[src/rtl/wb_arb_pkg.sv]
// rtl/wb_arb_pkg.sv - shared types and constants for the round-robin Wishbone arbiter
package wb_arb_pkg;

   typedef enum logic [1:0] {
      IDLE,
      BUSY,
      ABORT
   } arb_state_e;

   localparam int MAX_MASTERS = 8;

   // Number of unacknowledged strobe cycles after which an access is aborted.
   function automatic int wdog_limit(input int tw);
      return (1 << tw) - 1;
   endfunction

endpackage

[src/rtl/wb_rr_arbiter_if.sv]
// rtl/wb_rr_arbiter_if.sv - multi-master Wishbone bus bundle around the arbiter
interface wb_rr_arbiter_if #(
   parameter int MASTERS = 2,
   parameter int AW      = 30
);
   logic [MASTERS-1:0]      m_cyc_i;
   logic [MASTERS-1:0]      m_stb_i;
   logic [MASTERS-1:0]      m_we_i;
   logic [4*MASTERS-1:0]    m_sel_i;
   logic [AW*MASTERS-1:0]   m_adr_i;
   logic [32*MASTERS-1:0]   m_dat_i;
   logic [MASTERS-1:0]      m_ack_o;
   logic [MASTERS-1:0]      m_err_o;
   logic [31:0]             m_dat_o;
   logic                    s_cyc_o;
   logic                    s_stb_o;
   logic                    s_we_o;
   logic [3:0]              s_sel_o;
   logic [AW-1:0]           s_adr_o;
   logic [31:0]             s_dat_o;
   logic                    s_ack_i;
   logic [31:0]             s_dat_i;
   logic [MASTERS-1:0]      grant_o;

   // slave is the arbiter's own view; master is the surrounding masters plus peripheral
   modport slave (
      input  m_cyc_i, m_stb_i, m_we_i, m_sel_i, m_adr_i, m_dat_i, s_ack_i, s_dat_i,
      output m_ack_o, m_err_o, m_dat_o, s_cyc_o, s_stb_o, s_we_o, s_sel_o, s_adr_o,
             s_dat_o, grant_o
   );

   modport master (
      output m_cyc_i, m_stb_i, m_we_i, m_sel_i, m_adr_i, m_dat_i, s_ack_i, s_dat_i,
      input  m_ack_o, m_err_o, m_dat_o, s_cyc_o, s_stb_o, s_we_o, s_sel_o, s_adr_o,
             s_dat_o, grant_o
   );

endinterface

[src/rtl/rr_select.sv]
// rtl/rr_select.sv - combinational round-robin pick of the first requester after ptr
module rr_select #(
   parameter int MASTERS = 2,
   parameter int IW      = 1
) (
   input  logic [MASTERS-1:0] req_i,
   input  logic [IW-1:0]      ptr_i,
   output logic [MASTERS-1:0] gnt_o,
   output logic [IW-1:0]      idx_o,
   output logic               valid_o
);
   logic [IW-1:0] cand;

   // Scan from farthest to nearest so the nearest requester after ptr is written last.
   always_comb begin
      gnt_o   = '0;
      idx_o   = '0;
      valid_o = 1'b0;
      cand    = '0;
      for (int k = MASTERS; k >= 1; k--) begin
         cand = IW'((int'(ptr_i) + k) % MASTERS);
         if (req_i[cand]) begin
            gnt_o       = '0;
            gnt_o[cand] = 1'b1;
            idx_o       = cand;
            valid_o     = 1'b1;
         end
      end
   end

endmodule

[src/rtl/wb_rr_arbiter.sv]
// rtl/wb_rr_arbiter.sv - round-robin Wishbone classic arbiter with per-access watchdog
module wb_rr_arbiter
   import wb_arb_pkg::*;
#(
   parameter int MASTERS = 2,
   parameter int AW      = 30,
   parameter int TW      = 8
) (
   input  logic           clk_i,
   input  logic           rst_i,
   wb_rr_arbiter_if.slave bus
);
   localparam int            IW         = (MASTERS > 1) ? $clog2(MASTERS) : 1;
   localparam logic [TW-1:0] WDOG_LIMIT = TW'(wdog_limit(TW));

   arb_state_e         state_q;
   logic [MASTERS-1:0] grant_q;
   logic [MASTERS-1:0] err_q;
   logic [IW-1:0]      gidx_q;
   logic [IW-1:0]      ptr_q;
   logic [TW-1:0]      wdog_q;
   logic [TW-1:0]      wdog_d;

   logic [MASTERS-1:0] pick_onehot;
   logic [IW-1:0]      pick_idx;
   logic               pick_valid;
   logic               busy;
   logic               g_cyc;
   logic               g_stb;

   rr_select #(
      .MASTERS (MASTERS),
      .IW      (IW)
   ) u_sel (
      .req_i   (bus.m_cyc_i),
      .ptr_i   (ptr_q),
      .gnt_o   (pick_onehot),
      .idx_o   (pick_idx),
      .valid_o (pick_valid)
   );

   assign busy   = (state_q == BUSY);
   assign g_cyc  = bus.m_cyc_i[gidx_q];
   assign g_stb  = bus.m_stb_i[gidx_q];
   assign wdog_d = wdog_q + 1'b1;

   // Slave side follows the registered grant with no added latency; forced low outside BUSY.
   assign bus.s_cyc_o = busy & g_cyc;
   assign bus.s_stb_o = busy & g_stb;
   assign bus.s_we_o  = busy & bus.m_we_i[gidx_q];
   assign bus.s_sel_o = busy ? bus.m_sel_i[4*gidx_q +: 4]   : '0;
   assign bus.s_adr_o = busy ? bus.m_adr_i[AW*gidx_q +: AW] : '0;
   assign bus.s_dat_o = busy ? bus.m_dat_i[32*gidx_q +: 32] : '0;

   assign bus.m_ack_o = (busy & bus.s_ack_i) ? grant_q : '0;
   assign bus.m_err_o = err_q;
   assign bus.m_dat_o = bus.s_dat_i;
   assign bus.grant_o = grant_q;

   always_ff @(posedge clk_i or posedge rst_i) begin
      if (rst_i) begin
         state_q <= IDLE;
         grant_q <= '0;
         err_q   <= '0;
         gidx_q  <= '0;
         ptr_q   <= IW'(MASTERS - 1);
         wdog_q  <= '0;
      end else begin
         err_q <= '0;
         case (state_q)
            IDLE: begin
               wdog_q <= '0;
               if (pick_valid) begin
                  grant_q <= pick_onehot;
                  gidx_q  <= pick_idx;
                  state_q <= BUSY;
               end
            end
            BUSY: begin
               if (!g_cyc) begin
                  ptr_q   <= gidx_q;
                  grant_q <= '0;
                  state_q <= IDLE;
               end else if (bus.s_ack_i) begin
                  wdog_q <= '0;
               end else if (g_stb) begin
                  wdog_q <= wdog_d;
                  if (wdog_d == WDOG_LIMIT) begin
                     err_q   <= grant_q;
                     state_q <= ABORT;
                  end
               end
            end
            ABORT: begin
               // Hold the grant until the aborted master gives up its cycle.
               if (!g_cyc) begin
                  ptr_q   <= gidx_q;
                  grant_q <= '0;
                  state_q <= IDLE;
               end
            end
            default: state_q <= IDLE;
         endcase
      end
   end

endmodule

[src/flat_wrapper.sv]
// flat-port wrapper written by rule: the top's interface ports become plain ports
module wb_rr_arbiter_flat import wb_arb_pkg::*;
#(
   parameter int MASTERS = 2,
   parameter int AW      = 30,
   parameter int TW      = 8
)
  (clk_i, rst_i, bus_m_cyc_i, bus_m_stb_i, bus_m_we_i, bus_m_sel_i, bus_m_adr_i, bus_m_dat_i, bus_s_ack_i, bus_s_dat_i, bus_m_ack_o, bus_m_err_o, bus_m_dat_o, bus_s_cyc_o, bus_s_stb_o, bus_s_we_o, bus_s_sel_o, bus_s_adr_o, bus_s_dat_o, bus_grant_o);
  wb_rr_arbiter_if #(.MASTERS(MASTERS), .AW(AW)) bus_i ();
  input  logic clk_i;
  input  logic rst_i;
  input wire logic [$bits(bus_i.m_cyc_i)-1:0] bus_m_cyc_i;
  input wire logic [$bits(bus_i.m_stb_i)-1:0] bus_m_stb_i;
  input wire logic [$bits(bus_i.m_we_i)-1:0] bus_m_we_i;
  input wire logic [$bits(bus_i.m_sel_i)-1:0] bus_m_sel_i;
  input wire logic [$bits(bus_i.m_adr_i)-1:0] bus_m_adr_i;
  input wire logic [$bits(bus_i.m_dat_i)-1:0] bus_m_dat_i;
  input wire logic [$bits(bus_i.s_ack_i)-1:0] bus_s_ack_i;
  input wire logic [$bits(bus_i.s_dat_i)-1:0] bus_s_dat_i;
  output wire logic [$bits(bus_i.m_ack_o)-1:0] bus_m_ack_o;
  output wire logic [$bits(bus_i.m_err_o)-1:0] bus_m_err_o;
  output wire logic [$bits(bus_i.m_dat_o)-1:0] bus_m_dat_o;
  output wire logic [$bits(bus_i.s_cyc_o)-1:0] bus_s_cyc_o;
  output wire logic [$bits(bus_i.s_stb_o)-1:0] bus_s_stb_o;
  output wire logic [$bits(bus_i.s_we_o)-1:0] bus_s_we_o;
  output wire logic [$bits(bus_i.s_sel_o)-1:0] bus_s_sel_o;
  output wire logic [$bits(bus_i.s_adr_o)-1:0] bus_s_adr_o;
  output wire logic [$bits(bus_i.s_dat_o)-1:0] bus_s_dat_o;
  output wire logic [$bits(bus_i.grant_o)-1:0] bus_grant_o;
  assign bus_i.m_cyc_i = bus_m_cyc_i;
  assign bus_i.m_stb_i = bus_m_stb_i;
  assign bus_i.m_we_i = bus_m_we_i;
  assign bus_i.m_sel_i = bus_m_sel_i;
  assign bus_i.m_adr_i = bus_m_adr_i;
  assign bus_i.m_dat_i = bus_m_dat_i;
  assign bus_i.s_ack_i = bus_s_ack_i;
  assign bus_i.s_dat_i = bus_s_dat_i;
  assign bus_m_ack_o = bus_i.m_ack_o;
  assign bus_m_err_o = bus_i.m_err_o;
  assign bus_m_dat_o = bus_i.m_dat_o;
  assign bus_s_cyc_o = bus_i.s_cyc_o;
  assign bus_s_stb_o = bus_i.s_stb_o;
  assign bus_s_we_o = bus_i.s_we_o;
  assign bus_s_sel_o = bus_i.s_sel_o;
  assign bus_s_adr_o = bus_i.s_adr_o;
  assign bus_s_dat_o = bus_i.s_dat_o;
  assign bus_grant_o = bus_i.grant_o;
  wb_rr_arbiter #(.MASTERS(MASTERS), .AW(AW), .TW(TW)) u_core (.clk_i(clk_i), .rst_i(rst_i), .bus(bus_i));
endmodule
[config.mk]
export PLATFORM = asap7
export DESIGN_NAME = wb_rr_arbiter_flat
export DESIGN_NICKNAME = d
export VERILOG_FILES = /design/src/rtl/wb_arb_pkg.sv /design/src/rtl/wb_rr_arbiter_if.sv /design/src/rtl/rr_select.sv /design/src/rtl/wb_rr_arbiter.sv /design/src/flat_wrapper.sv
export SDC_FILE = /design/constraint.sdc
export NUM_CORES = 1
export LEC_CHECK = 0
export BUFFER_PORTS_ARGS = -buffer_cell BUFx3_ASAP7_75t_R
export CORE_UTILIZATION = 35
export CORNER = TC
export CTS_CLUSTER_DIAMETER = 25
export DETAILED_ROUTE_END_ITERATION = 8
export HOLD_SLACK_MARGIN = 12.0
export PLACE_DENSITY = 0.87
export SLEW_MARGIN = 20
export SYNTH_ARGS = -nofsm -noshare
export SYNTH_HDL_FRONTEND = slang
export SYNTH_HIERARCHICAL = 1
export SYNTH_MINIMUM_KEEP_SIZE = 0
export SYNTH_SLANG_ARGS = --single-unit
[constraint.sdc]
# times in ps, capacitances in fF
create_clock -name clk_i -period 290 [get_ports clk_i]
set_clock_uncertainty 10 [all_clocks]
set_input_delay 58 -clock clk_i [delete_from_list [all_inputs] [get_ports clk_i]]
set_output_delay 58 -clock clk_i [all_outputs]
set_load 2 [all_outputs]
==> impl_metrics.json <==
{
  "outcome": "finished, violations left",
  "violations": "negative setup slack",
  "syn_to_final_growth_pct": 60.28,
  "stdcell_count": 633,
  "worstSetupStartpointType": "flip-flop",
  "coreArea_um2": 100.9,
  "yosys_warnings": 34,
  "netlist.area_leader.share_pct": 33.08,
  "syn_avg_cell_area_um2": 0.09899,
  "die_area_um2": 148.2,
  "grt_pass1_vias": 3747,
  "min_path_type": "in -> async",
  "dr.pass1.iters": 3,
  "path_class": "reg -> out",
  "cts.sinks": 16,
  "postLayoutCellArea_um2": 58.07,
  "end_kind": "output port",
  "synth_area_leader_cell": "AND2x2",
  "antenna_left": 0,
  "drt-total-wl_um": 1265,
  "crit_fanout": 18,
  "dpl-instance-area_um2": 54.79,
  "maxSlewHeadroom_pct": 81.32,
  "route.detailed.drc": 0,
  "ys_ff_latch": 16,
  "max_slew.worst_pin.slew_ps": 59.77,
  "clkTransAtPathRegs_ps": 31,
  "async_flop_share_pct": 100.0,
  "num_rows": 37,
  "io_buffer_count": 215,
  "setup_ws_ps": -29.79,
  "cts_root_buf": "BUFx2",
  "synthDistinctLibCells": 24,
  "use_m2_pct": 21.52,
  "fillCellCount": 525,
  "cp_data_arrival_time_ps": 252,
  "cts_tree": "done",
  "numCtsBuffers": 3,
  "m3_usage_pct": 17.99,
  "power.leakage_nw": 59.03,
  "gr-total-overflow": 0,
  "busiest_layer": "M2",
  "max_clock_freq_mhz": 3127,
  "layout.nets": 733,
  "maxCapViolations": 0,
  "dp.cells": 623,
  "drive_above_1_share_pct": 70.84,
  "regToRegSetupSlack_ps": -1,
  "critPathTopFamily": "buffers and inverters",
  "grt_max_degree": 49,
  "max-vdd-ir-drop_uv": 8730,
  "crit_slowest_cell": "DFFASRHQNx1",
  "io_pins": 280,
  "gr-usage-all-layers_pct": 9.822,
  "synth_area_leaders": "AND2x2 33%, AO21x1 18%, DFFASRHQNx1 17%",
  "regArea_um2": 6.065,
  "multi_input_area_um2": 25.19,
  "wl_per_cell_um": 1.998,
  "worstPathCellList": "BUFx6f > BUFx12f > AND2x2 > AO21x1 > AND2x2 > BUFx6f",
  "startpoint": "u_core/gidx_q",
  "synthCells": 366,
  "r2r_cells": 8,
  "clk_latency_ps": 45,
  "die-width_um": 12.17,
  "synth_top_flop_cell": "DFFASRHQNx1",
  "power-per-cell-area_nw_per_um2": 20210,
  "setup_viol": 70,
  "grt_pass1_wl_um": 1907,
  "hold_violations": 0,
  "use_m4_pct": 3.261,
  "path_depth": 6,
  "fin_crit_sh_pct": 110.3,
  "drv_slew": 0,
  "preCtsSetupSlack_ps": 14.50,
  "fin_crit_ps": 319.8,
  "crit-reg2reg-launch": "u_core/gidx_q",
  "drtIter0Drc": 51,
  "fp.dieH_um": 12.17,
  "place_hpwl_um": 1053,
  "critPathRequiredTime_ps": 222,
  "yosysMostFrequentCell": "AND2x2",
  "critPathMaxStageDelay_ps": 66,
  "clockBufferDepth": 2,
  "yosysSeqAreaShare_pct": 16.74,
  "rsz0062_at_grt": "yes",
  "place.gp.congestion": 0.5609,
  "vias": 3851,
  "critPathBufInv": 3,
  "synthTopCellsByCount": "137 x AND2x2, 74 x AO21x1, 55 x BUFx2",
  "start_util_pct": 35.92,
  "syn-cell-area_um2": 36.23,
  "htreeDepth": 1,
  "antennaDiodeCount": 0,
  "via_per_inst": 6.084
}
## metrics by stage
| step | util, % | setup TNS (ps) | hold slack (ps) | total power, W |
|---|---|---|---|---|
| floorplan | - | -45.72 | 48.00 | 0.0007413 |
| global placement | 54.31 | 0 | 50.92 | 0.001011 |
| detailed placement | 54.31 | 0 | 51.97 | 0.001020 |
| CTS | 56.83 | -1648 | 19.39 | 0.001151 |
| global route | 57.57 | -2477 | 20.98 | 0.001216 |
| finish | 57.57 | -1874 | 19.37 | 0.001174 |
## logic make-up (layout without fill, tap and decap cells)
kind of cell	after synthesis	after routing	synth area share, %
and+or+nand+nor	174	174	42.29
AOI/OAI and AO/OA	100	100	26.00
buffers and inverters	74	252	14.41
DFF	16	16	16.74
other	1	16	0.1207
xor gates and xnor gates	1	1	0.4427
## flip-flops by register name, summed over array words and instances, names as in the netlist
| register | flops |
|---|---|
| u_core/gidx_q | 1 |
| u_core/bus.grant_o | 2 |
| u_core/bus.m_err_o | 2 |
| u_core/ptr_q | 1 |
| u_core/state_q | 2 |
| u_core/wdog_q | 8 |
## area by class of cell
cell class / count / area share, %
Inverter: 15 / 1.255
Tie cell: 16 / 1.205
Timing Repair Buffer: 233 / 39.32
Multi-Input combinational cell: 275 / 43.38
Tap cell: 74 / 3.716
Sequential cell: 16 / 10.44
Clock buffer: 4 / 0.6779
## power by group
group	internal, W	switching [W]
Clock	0.0000222	0.0000217
Sequential	0.0000689	0.0000177
Combinational	0.000618	0.000426
## tightest hold or removal path: stages
cell,delay (ps)
BUFx3,14
INVx1,6
BUFx3,32
## path summary, 6_finish.rpt
check                                        endpoint
worst max-delay path                   bus_s_dat_o[0]
worst min register to register           u_core/ptr_q
min in group clk_i                       u_core/ptr_q
max in group asynchronous                u_core/ptr_q
worst min-delay path            u_core/bus.m_err_o[1]
worst max register to register       u_core/wdog_q[5]
## timing repair
| item | CTS | global route |
|---|---|---|
| hold endpoints to repair | 0 | 0 |
| hold buffers | 0 | 0 |
| resized for setup | 29 | 13 |
| cloned | 2 | 1 |
| setup buffers | 3 | 0 |
| setup endpoints to repair | 68 | 74 |
| pin swaps | 2 | 2 |
## layer usage
metal / vias up / routed length, um
M1: 1518 / -
M2: 1863 / 436
M3: 276 / 546
M4: 178 / 152
M5: 16 / 123
M6: 0 / 7
M7: - / 0
## cells in the final DEF, fill, tap and decap left out
cell | netlist | layout
TIEHIx1 | 1 | 16
NAND2x1 | 13 | 13
OR2x2 | 3 | 3
OAI22x1 | 2 | 2
OAI21x1 | 7 | 7
OR4x1 | 4 | 4
AND3x1 | 3 | 3
BUFx2 | 55 | 3
AND3x2 | 1 | 1
INVx2 | 2 | 2
BUFx6f | 3 | 25
BUFx8 | 0 | 1
OR2x4 | 1 | 1
OA21x2 | 10 | 10
BUFx3 | 1 | 202
INVx1 | 13 | 12
OA211x2 | 3 | 3
AOI21x1 | 3 | 3
AND2x4 | 0 | 5
BUFx12f | 0 | 5
DFFASRHQNx1 | 16 | 16
NOR2x1 | 5 | 5
INVx4 | 0 | 1
AO32x1 | 1 | 1
AND2x2 | 137 | 132
XOR2x2 | 1 | 1
BUFx10 | 0 | 1
OR3x1 | 7 | 7
AO21x1 | 74 | 74
Note: power is estimated with default switching activity, not from simulation.
